`src/rtl/seg7_scan_ctrl_pkg.sv`:
```
// Shared types and constants for the 7-segment scan controller.
// Digit word layout: {enable, hex[3:0]}.
package seg7_scan_ctrl_pkg;

  typedef enum logic {
    ST_SHOW = 1'b0,
    ST_GAP  = 1'b1
  } state_t;

  localparam int DW       = 5;
  localparam int DW_EN    = 4;
  localparam int DW_HEX_H = 3;
  localparam int DW_HEX_L = 0;

  // Segment order {g,f,e,d,c,b,a}; entry 15 first
  localparam logic [15:0][6:0] SEG_TBL = {
    7'h71, 7'h79, 7'h5E, 7'h39,
    7'h7C, 7'h77, 7'h6F, 7'h7F,
    7'h07, 7'h7D, 7'h6D, 7'h66,
    7'h4F, 7'h5B, 7'h06, 7'h3F
  };

endpackage

```
`src/rtl/seg7_scan_ctrl_hex2seg.sv`:
```
// Combinational hex digit to 7-segment pattern decoder.
// Active-high segments, {g,f,e,d,c,b,a}.
module hex2seg
  import seg7_scan_ctrl_pkg::*;
(
  input  logic [3:0] i_hex,
  output logic [6:0] o_seg
);

  assign o_seg = SEG_TBL[i_hex];

endmodule

```
`src/rtl/seg7_scan_ctrl.sv`:
```
// Multiplexed 7-segment scan controller with blanking gap and
// frame-aligned atomic commit of a shadow digit bank.
module seg7_scan_ctrl
  import seg7_scan_ctrl_pkg::*;
#(
  parameter int NDIGITS = 2,
  parameter int REFRESH = 2,
  parameter int BLANK   = 1,
  parameter int AW      = (NDIGITS > 2) ? $clog2(NDIGITS) : 1
) (
  input  logic               clk,
  input  logic               rst,
  input  logic               wr_en,
  input  logic [AW-1:0]      wr_addr,
  input  logic [DW-1:0]      wr_data,
  input  logic               commit,
  output logic               commit_pending,
  output logic               commit_ack,
  output logic [6:0]         led_port,
  output logic [NDIGITS-1:0] dig_en
);

  localparam int MX = (REFRESH > BLANK) ? REFRESH : BLANK;
  localparam int CW = $clog2(MX + 1);
  localparam logic [AW-1:0] LAST = AW'(NDIGITS - 1);

  state_t               r_state;
  logic [CW-1:0]        r_cnt;
  logic [AW-1:0]        r_idx;
  logic [DW-1:0]        r_shadow [NDIGITS];
  logic [DW-1:0]        r_disp   [NDIGITS];
  logic                 r_pending;
  logic                 r_ack;
  logic [6:0]           r_led;
  logic [NDIGITS-1:0]   r_dig;

  logic                 w_show_done;
  logic                 w_gap_done;
  logic                 w_adv;
  logic                 w_to_gap;
  logic                 w_start;
  logic                 w_copy;
  logic                 w_wr_ok;
  logic [AW-1:0]        w_nidx;
  logic [DW-1:0]        w_word;
  logic [6:0]           w_seg;

  assign w_show_done = int'(r_cnt) >= REFRESH - 1;
  assign w_gap_done  = int'(r_cnt) + 1 >= BLANK;

  assign w_adv = (r_state == ST_GAP) ? w_gap_done
               : (w_show_done && BLANK == 0);
  assign w_to_gap = (r_state == ST_SHOW) && w_show_done
                 && (BLANK != 0);

  assign w_nidx  = (r_idx == LAST) ? '0 : r_idx + 1'b1;
  assign w_start = w_adv && (w_nidx == '0);
  assign w_copy  = w_start && r_pending;
  assign w_wr_ok = wr_en && (int'(wr_addr) < NDIGITS);

  // Frame-start copy must be visible in the digit-0 slot it opens
  assign w_word = w_copy ? r_shadow[0] : r_disp[w_nidx];

  hex2seg u_dec (
    .i_hex (w_word[DW_HEX_H:DW_HEX_L]),
    .o_seg (w_seg)
  );

  always_ff @(posedge clk or posedge rst) begin
    if (rst) begin
      for (int i = 0; i < NDIGITS; i++)
        r_shadow[i] <= '0;
    end else if (w_wr_ok) begin
      r_shadow[wr_addr] <= wr_data;
    end
  end

  always_ff @(posedge clk or posedge rst) begin
    if (rst) begin
      r_state   <= ST_GAP;
      r_cnt     <= '1;
      r_idx     <= LAST;
      r_pending <= 1'b0;
      r_ack     <= 1'b0;
      r_led     <= '0;
      r_dig     <= '0;
      for (int i = 0; i < NDIGITS; i++)
        r_disp[i] <= '0;
    end else begin
      r_ack     <= w_copy;
      r_pending <= w_copy ? 1'b0 : (r_pending | commit);
      if (w_copy) begin
        for (int i = 0; i < NDIGITS; i++)
          r_disp[i] <= r_shadow[i];
      end
      if (w_adv) begin
        r_state <= ST_SHOW;
        r_idx   <= w_nidx;
        r_cnt   <= '0;
        r_dig   <= NDIGITS'(1) << w_nidx;
        r_led   <= w_word[DW_EN] ? w_seg : 7'h00;
      end else if (w_to_gap) begin
        r_state <= ST_GAP;
        r_cnt   <= '0;
        r_dig   <= '0;
        r_led   <= '0;
      end else begin
        r_cnt <= r_cnt + 1'b1;
      end
    end
  end

  assign commit_pending = r_pending;
  assign commit_ack     = r_ack;
  assign led_port       = r_led;
  assign dig_en         = r_dig;

endmodule
```
`config.mk`:
```
export PLATFORM = asap7
export DESIGN_NAME = seg7_scan_ctrl
export DESIGN_NICKNAME = d
export VERILOG_FILES = /design/src/rtl/seg7_scan_ctrl_pkg.sv /design/src/rtl/seg7_scan_ctrl_hex2seg.sv /design/src/rtl/seg7_scan_ctrl.sv
export SDC_FILE = /design/constraint.sdc
export NUM_CORES = 1
export LEC_CHECK = 0
export ABC_CLOCK_PERIOD_IN_PS = 480
export BUFFER_PORTS_ARGS = -buffer_cell BUFx2_ASAP7_75t_R
export CORE_MARGIN = 3
export CORE_UTILIZATION = 55
export CORNER = TC
export DETAILED_ROUTE_END_ITERATION = 10
export PLACE_DENSITY_LB_ADDON = 0.2
export SYNTH_ARGS = -nofsm -noshare
export SYNTH_HDL_FRONTEND = slang
export SYNTH_HIERARCHICAL = 1
export SYNTH_MINIMUM_KEEP_SIZE = 0
export SYNTH_SLANG_ARGS = --single-unit
```
`constraint.sdc`:
```
# times in ps, capacitances in fF
create_clock -name clk -period 480 [get_ports clk]
set_input_delay 48 -clock clk [delete_from_list [all_inputs] [get_ports clk]]
set_output_delay 48 -clock clk [all_outputs]
set_load 0.5 [all_outputs]
```
==> results.py, run 1 <==
metrics = {
    "worst_setup_path": {
        "r2r_start": "r_idx",
        "cpMostUsedCell": "OA211x2",
        "worst_path_max_delay_cell": "DFFASRHQNx1",
        "criticalPathCategory": "reg -> reg",
        "rrSetupSlack_ps": 113,
        "worstPathRequired_ps": 528,
        "reg2regPathDepth": 8,
        "critPathLaunchType": "register",
        "arrival_ps": 414,
        "cpLargestDelayFamily": "simple AND/OR/NAND/NOR gates",
        "critPathBufInv": 2,
        "crit_path_max_fanout": 12,
        "crit_path_max_incr_delay_ps": 95,
        "worstSetupEndpointType": "register",
        "r2r_end": "led_port[1]",
        "critical_path.cell_chain": "OR2x6, OR3x1, OA211x2, INVx3, INVx1, OR4x1, OA211x2, AO22x2",
    },
    "global_routing": {
        "gr-usage-all-layers": 0.03352,
        "top_usage_layer": "M3",
        "globalRoute.totalOverflow": 0,
        "grt_pass1_vias": 1559,
        "grt_max_degree": 23,
        "grt_pass1_wl_um": 730,
        "use_m4": 0.02152,
        "grt_util_m3": 0.07029,
        "use_m2": 0.06247,
    },
    "placement": {
        "dpl_cell_area_um2": 29.73,
        "portBuffers": 20,
        "dp.final_hpwl_um": 353.6,
        "dp_cells": 267,
        "gp_congestion": 0.5125,
    },
    "min_path": {
        "holdPathStages": 2,
        "hold_class": "in -> reg",
        "hold_end": "commit_pending",
        "holdCritStartpoint": "commit",
    },
    "sta": {
        "maxSlewViolCount": 0,
        "rsz0062_at_grt": "false",
        "setup_viol": 0,
        "finalCritPeriodShare": 0.7643,
        "period_needed_ps": 366.8,
        "skew_ps": 5.164,
        "relSlewSlack": 0.3875,
        "tightest_slew_ps": 196.0,
        "timing.fmax_mhz": 2726,
        "fin_setup_tns_ps": 0,
        "hold_viol": 0,
    },
    "floorplanning": {
        "ios": 21,
        "rows": 24,
        "die_w_um": 12.92,
        "start_util": 0.5935,
        "dieHeight_um": 12.92,
        "core_um2": 44.44,
        "die-area_um2": 167.0,
    },
    "cells_and_area": {
        "antenna_cells": 0,
        "final_cells": 275,
        "fin_util": 0.6873,
        "nets": 236,
        "drive_gt1_frac": 0.3612,
        "syn_to_final_growth_pct": 15.81,
        "finalInstanceArea_um2": 30.55,
    },
    "cts": {
        "cts-root-buf": "BUFx2",
        "cts_tree": "built",
        "clock_latency_ps": 52,
        "cts.sinks": 35,
        "clk_pin_slew_ps": 34,
        "cts_max_path_buffers": 2,
        "ctsHoldBuffers": 0,
        "cts_resized": 0,
        "postCtsSetupBuffers": 0,
        "numCtsBuffers": 5,
        "htree_num_levels": 2,
    },
    "power_and_ir_drop": {
        "ir_drop_mv": 3.297,
        "power_density_mw_per_mm2": 13590,
        "p_leak_nw": 18.94,
        "power_uw": 415.0,
    },
    "drt": {
        "drc": 0,
        "wl_um": 447,
        "first_pass_iters": 3,
        "drt-wirelength-per-cell_um": 1.625,
        "viasPerCell": 5.993,
        "drtAntennaViolNets": 0,
        "drt-initial-drc-count": 61,
        "vias": 1648,
    },
    "yosys": {
        "avgSynthCellArea_um2": 0.1525,
        "syn_area_um2": 26.38,
        "ys.flop_type": "DFFASRHQNx1",
        "synth_seq_cells": 35,
        "ys_seq_area_frac": 0.5030,
        "yosys-top-cells-area": "DFFASRHQNx1 50%, AOI21x1 5.3%, OR3x1 5.3%",
        "ys_types": 26,
        "yosys_warnings": 33,
        "yosysTopAreaCellShare": 0.5030,
        "synthCells": 173,
        "synth_top_area_cell": "DFFASRHQNx1",
        "async_reset_ff_frac": 1.000,
    },
    "flow_run": {
        "maxCapViolCount": 0,
    },
    "run_status": {
        "status": "completed",
    },
}
routing by layer:
metal	up-vias	wire length, µm
M6	0	0
M2	921	153
M5	0	11
M7	-	0
M4	17	44
M1	645	-
M3	65	237
cells by family after synthesis:
family                   share of synthesized area
other                                     0.003317
AND/OR/NAND/NOR                             0.1846
AO/OA/AOI/OAI                               0.2029
XOR/XNOR                                   0.01216
adder cells (fa/ha/maj)                   0.004975
buffers and inverters                      0.08900
flip-flops                                  0.5030
worst register-to-register path: cells and delay by family (launching register included):
family | cells | stage delay [ps]
and+or+nand+nor | 3 | 118
DFF | 1 | 95
AOI/OAI and AO/OA | 3 | 102
buffers and inverters | 2 | 48
sequential cells by signal (all words and copies together), names as in the netlist:
register        cells
commit_pending      1
r_disp             10
dig_en              2
commit_ack          1
r_cnt               2
led_port            7
r_idx               1
r_state             1
r_shadow           10
Yosys cell counts (2+ instances only):
cell type and count:
AND2x2 12, AND3x1 2, AO21x1 2, AO22x2 7, AOI21x1 12, BUFx3 3
BUFx4f 2, BUFx6f 4, DFFASRHQNx1 35, INVx1 17, INVx2 4, INVx3 4
NAND2x1 15, OA211x2 9, OA21x2 13, OAI21x1 2, OR3x1 16, OR4x1 5
XOR2x2 2
power breakdown:
group	switching, mW	internal (mW)	leakage, nW	total, mW
Clock	0.0285	0.0271	0.964	0.0556
Sequential	0.0208	0.115	6.29	0.136
Combinational	0.110	0.113	11.7	0.223
through the flow:
| stage | setup slack, ps | hold slack [ps] |
|---|---|---|
| 3_5_place_dp | 122.8 | 57.79 |
| 6_report | 113.2 | 12.40 |
| 5_1_grt | 106.7 | 8.003 |
| 4_1_cts | 116.0 | 10.82 |
| 2_1_floorplan | 154.7 | 54.78 |
| 3_3_place_gp | 132.2 | 57.41 |
layout by cell type, fill, tap and decap left out, types with 7 or more instances in the layout:
| master | Yosys | layout |
|---|---|---|
| OA211x2 | 9 | 9 |
| TIEHIx1 | 1 | 35 |
| BUFx2 | 0 | 25 |
| OR3x1 | 16 | 16 |
| AOI21x1 | 12 | 12 |
| OA21x2 | 13 | 13 |
| AND2x2 | 12 | 12 |
| AO22x2 | 7 | 7 |
| INVx1 | 17 | 17 |
| DFFASRHQNx1 | 35 | 35 |
| NAND2x1 | 15 | 15 |
cell type report:
cell class / instances / area (µm²)
clock buffers: 7 / 0.7436
clock inverters: 1 / 0.07290
fillers: 265 / 13.89
inverters: 25 / 1.268
multi-input cells: 102 / 10.67
flip-flops and latches: 35 / 13.27
well taps: 48 / 1.400
tie cells: 36 / 1.575
repair buffers: 21 / 1.545
how the worst max path moves through the flow:
stage,slack (ps),endpoint,start,cells after the start
2_1_floorplan,155,led_port[1],r_idx,10
3_3_place_gp,132,led_port[1],r_idx,8
3_5_place_dp,123,led_port[1],r_idx,8
4_1_cts,116,led_port[1],r_idx,8
5_1_grt,107,led_port[1],r_idx,8
6_report,113,led_port[1],r_idx,8
Power figures use the tool's default switching activity.
==> inputs of run 2 (changes only) <==
- ABC_CLOCK_PERIOD_IN_PS: 480 -> 314
- CORE_UTILIZATION: 55 -> 53
- clock period: 480 -> 314 ps (I/O delays scaled with it)
==> results.py, run 2 (synthesized netlist as in run 1, its figures left out) <==
metrics = {
    "sta": {
        "tightest_slew_ps": 168.2,
        "relSlewSlack": 0.4744,
        "fin_ws_ps": 6.588,
        "fin_setup_tns_ps": 0,
        "setup_viol": 0,
        "finalCritPeriodShare": 0.9790,
        "skew_ps": 4.626,
        "period_needed_ps": 307.4,
        "timing.fmax_mhz": 3253,
        "hold_viol": 0,
        "maxSlewViolCount": 0,
    },
    "cts": {
        "cts-root-buf": "BUFx2",
        "numCtsBuffers": 5,
        "htree_num_levels": 2,
        "cts_tree": "built",
        "clock_latency_ps": 51,
        "cts_max_path_buffers": 2,
        "clk_pin_slew_ps": 34,
        "cts.sinks": 35,
    },
    "worst_setup_path": {
        "critPathBufInv": 2,
        "worst_path_max_delay_cell": "DFFASRHQNx1",
        "critical_path.cell_chain": "OR2x6, OR3x1, OA211x2, INVx3, INVx2, OR4x1, OA211x2, AO22x2",
        "rrSetupSlack_ps": 7,
        "cpLargestDelayFamily": "compound AO/OA/AOI/OAI gates",
        "critPathLaunchType": "register",
        "crit_path_max_incr_delay_ps": 76,
        "worstSetupEndpointType": "register",
        "cpMostUsedCell": "OA211x2",
        "crit_path_max_fanout": 6,
        "criticalPathCategory": "reg -> reg",
        "worstPathRequired_ps": 364,
        "arrival_ps": 357,
    },
    "floorplanning": {
        "rows": 25,
        "die-area_um2": 170.4,
        "ios": 21,
        "start_util": 0.5566,
        "die_w_um": 13.05,
        "dieHeight_um": 13.05,
        "core_um2": 47.39,
    },
    "drt": {
        "wl_m2_um": 164,
        "wl_um": 472,
        "vias": 1723,
        "wl_m4_um": 40,
        "drtAntennaViolNets": 0,
        "m3_length_um": 254,
        "viasPerCell": 5.841,
        "drt-initial-drc-count": 66,
        "drc": 0,
        "drt-wirelength-per-cell_um": 1.600,
        "first_pass_iters": 4,
    },
    "power_and_ir_drop": {
        "sw_frac_of_total": 0.3827,
        "sequentialPowerShare": 0.294,
        "combPwrFrac": 0.580,
        "power.switching_uw": 260.3,
        "power_density_mw_per_mm2": 21100,
        "ir_drop_mv": 5.693,
        "p_leak_nw": 21.01,
        "clock_power_share": 0.126,
        "internal-power_uw": 420.0,
    },
    "cells_and_area": {
        "finalInstanceArea_um2": 32.25,
        "drive_gt1_frac": 0.4163,
        "final_cell_mix": "35 x DFFASRHQNx1, 35 x TIEHIx1, 31 x BUFx2",
        "nets": 254,
        "antenna_cells": 0,
        "final_cells": 295,
        "syn_to_final_growth_pct": 22.28,
        "fin_util": 0.6806,
        "n_fill_cell": 243,
    },
    "global_routing": {
        "grt_max_degree": 20,
        "gr-usage-all-layers": 0.03540,
        "globalRoute.totalOverflow": 0,
        "grt_pass1_wl_um": 787,
        "grt_pass1_vias": 1624,
    },
    "placement": {
        "dp.final_hpwl_um": 360.8,
        "dpl_cell_area_um2": 30.65,
        "dp_slack_ps": -1.683,
        "gp_congestion": 0.5374,
        "dp_cells": 278,
        "portBuffers": 20,
    },
    "flow_run": {
        "maxCapViolCount": 0,
    },
    "min_path": {
        "hold_class": "in -> async",
    },
    "run_status": {
        "status": "completed",
    },
}
==> run 2: per-stage QoR <==
step / power (mW) / hold slack [ps]
after CTS: 0.6734 / 13.19
after detailed placement: 0.5860 / 57.86
after floorplan: 0.5553 / 41.89
final: 0.6804 / 13.37
after global routing: 0.7071 / 11.10
after global placement: 0.5769 / 56.80
==> run 2: worst paths after layout <==
check                                  from           to  cells past startpoint
worst max register to register      r_state  led_port[1]                      8
worst min register to register  r_shadow[3]    r_disp[3]                      1
max in group asynchronous               rst  r_shadow[1]                      3
worst min-delay path                    rst  led_port[0]                      2
worst max-delay path                r_state  led_port[1]                      8
min in group clk                 wr_data[2]  r_shadow[7]                      3
==> run 2: layout make-up <==
cell class | instances | area [µm²] | area share
flip-flops and latches | 35 | 13.27 | 0.4114
multi-input cells | 102 | 10.67 | 0.3309
inverters | 25 | 1.371 | 0.04250
clock inverters | 1 | 0.07290 | 0.002260
tie cells | 36 | 1.575 | 0.04882
repair buffers | 39 | 3.091 | 0.09584
clock buffers | 7 | 0.7436 | 0.02306
well taps | 50 | 1.458 | 0.04521
==> run 2: power groups by stage <==
stage / combinational [mW] / clock, mW / sequential [mW]
after floorplan: 0.357 / 0 / 0.199
after global placement: 0.373 / 0 / 0.204
after detailed placement: 0.382 / 0 / 0.204
after CTS: 0.387 / 0.0863 / 0.200
after global routing: 0.413 / 0.0909 / 0.203
final: 0.395 / 0.0860 / 0.200
==> run 2: layer usage <==
layer	share of wire	global-route usage	vias to the layer above
M4	0.085	0.01965	14
M5	0.028	0.008916	0
M6	0	0	0
M2	0.35	0.06755	964
M7	0	0	-
M3	0.54	0.07511	64
M1	-	-	681
==> run 2: repair_timing <==
action	4_1_cts	5_1_grt
gates resized for setup	2	2
hold endpoints to repair	11	0
setup endpoints to repair	2	5
cloned	0	0
hold buffers	6	0
setup buffers	1	2
==> inputs of run 3 (changes only) <==
- SETUP_SLACK_MARGIN: default -> 50.0
==> results.py, run 3 (synthesized netlist as in run 1, its figures left out) <==
metrics = {
    "sta": {
        "relSlewSlack": 0.4432,
        "finalCritPeriodShare": 0.9820,
        "hold_viol": 0,
        "tightest_slew_ps": 178.2,
        "rsz0062_at_grt": "true",
        "skew_ps": 5.396,
        "setup_viol": 0,
        "maxSlewViolCount": 0,
        "period_needed_ps": 308.3,
        "timing.fmax_mhz": 3243,
        "hold_slack_ps": 15.02,
    },
    "drt": {
        "first_pass_iters": 3,
        "drt-wirelength-per-cell_um": 1.672,
        "drc": 0,
        "wl_m4_um": 41,
        "viasPerCell": 6.030,
        "drt-initial-drc-count": 55,
        "drtAntennaViolNets": 0,
        "wl_m2_um": 186,
        "vias": 1803,
        "m3_length_um": 247,
        "wl_um": 500,
    },
    "worst_setup_path": {
        "reg2regPathDepth": 10,
        "crit_path_max_fanout": 8,
        "rrSetupSlack_ps": 6,
        "worstPathRequired_ps": 348,
        "arrival_ps": 342,
        "critical_path.cell_chain": "BUFx3, NOR2x2, OR3x1, OA211x2, INVx3, BUFx6f, XOR2x2, OR3x1, AND3x1, AO22x2",
        "r2r_start": "r_state",
        "crit_path_max_incr_delay_ps": 66,
        "worstSetupEndpointType": "register",
        "criticalPathCategory": "reg -> reg",
        "cpMostUsedCell": "OR3x1",
        "r2r_end": "led_port[0]",
        "worst_path_max_delay_cell": "DFFASRHQNx1",
        "critPathLaunchType": "register",
    },
    "global_routing": {
        "gr-usage-all-layers": 0.03789,
        "grt_max_degree": 21,
        "grt_pass1_vias": 1728,
        "globalRoute.totalOverflow": 0,
        "grt_pass1_wl_um": 823,
    },
    "cells_and_area": {
        "final_cell_mix": "35 x DFFASRHQNx1, 35 x TIEHIx1, 31 x BUFx2",
        "syn_to_final_growth_pct": 25.32,
        "fin_util": 0.6975,
        "multi_input_comb_area_um2": 10.85,
        "drive_gt1_frac": 0.4378,
        "n_fill_cell": 263,
        "register_area_um2": 13.27,
        "nets": 259,
        "antenna_cells": 0,
    },
    "cts": {
        "cts-root-buf": "BUFx2",
        "cts_tree": "built",
        "htree_num_levels": 2,
        "cts.sinks": 35,
        "clk_pin_slew_ps": 32,
        "cts_max_path_buffers": 2,
        "clock_latency_ps": 52,
        "numCtsBuffers": 5,
    },
    "power_and_ir_drop": {
        "ir_drop_mv": 5.633,
        "p_leak_nw": 22.20,
        "power_density_mw_per_mm2": 21910,
    },
    "placement": {
        "gp_congestion": 0.5304,
        "dp.final_hpwl_um": 380,
        "portBuffers": 20,
    },
    "flow_run": {
        "maxCapViolCount": 0,
    },
    "min_path": {
        "holdCritStartpoint": "wr_data[0]",
        "hold_class": "in -> reg",
        "holdPathStages": 3,
        "hold_end": "r_shadow[0]",
    },
    "floorplanning": {
        "ios": 21,
        "dieHeight_um": 13.05,
        "rows": 25,
        "die-area_um2": 170.4,
        "core_um2": 47.39,
        "die_w_um": 13.05,
        "start_util": 0.5566,
    },
    "run_status": {
        "status": "completed",
    },
}
run 3: metrics by stage:
step,cell area [µm²],power (mW),std cells,worst slack [ps],setup TNS [ps]
2_1_floorplan,28.17,0.5652,207,0.7117,0
3_3_place_gp,31.11,0.6001,280,5.594,0
3_5_place_dp,31.11,0.6095,280,-0.3987,-0.3987
4_1_cts,32.67,0.7114,296,-0.2564,-0.2564
5_1_grt,33.05,0.7509,299,-2.575,-2.575
6_report,33.05,0.7241,299,5.662,0
run 3: layout make-up:
class | count | share of cell area
Sequential cell | 35 | 0.4014
Timing Repair Buffer | 43 | 0.1112
Clock buffer | 7 | 0.02250
Timing Repair inverter | 1 | 0.001764
Inverter | 25 | 0.04323
Multi-Input combinational cell | 102 | 0.3282
Tap cell | 50 | 0.04411
Tie cell | 36 | 0.04764
run 3: power breakdown:
part | internal [mW] | leakage [nW] | switching (mW)
logic | 0.233 | 15.0 | 0.212
registers | 0.176 | 6.29 | 0.0230
clock network | 0.0401 | 0.887 | 0.0404
run 3: how the worst max path moves through the flow:
stage / from / endpoint / slack, ps / depth (start not counted)
floorplan: r_idx / led_port[1] / 0.7 / 10
global placement: r_state / led_port[1] / 6 / 8
detailed placement: r_state / led_port[1] / -0.4 / 8
CTS: r_state / led_port[0] / -0.3 / 9
global route: r_state / led_port[0] / -3 / 10
finish: r_state / led_port[0] / 6 / 10
run 3: timing repair:
item                       4_1_cts  5_1_grt
setup buffers                    2        3
resized for setup                3        3
setup endpoints to repair        7        7
cloned                           1        0
hold endpoints to repair        11        0
pin swaps                        8        6
hold buffers                     6        0
run 3: critical path: cells and delay by family (launching register included):
kind                   cells  cell delay [ps]
AO/OA/AOI/OAI              2               61
XOR/XNOR                   1               24
buffers and inverters      3               59
flip-flops                 1               66
AND/OR/NAND/NOR            4               80
run 3: metal layers:
layer | up-vias | global-route usage | share of wire
M7 | - | 0 | 0
M6 | 0 | 0 | 0
M5 | 0 | 0.01807 | 0.050
M4 | 18 | 0.01610 | 0.082
M3 | 76 | 0.07439 | 0.49
M2 | 1019 | 0.07608 | 0.37
M1 | 690 | - | -
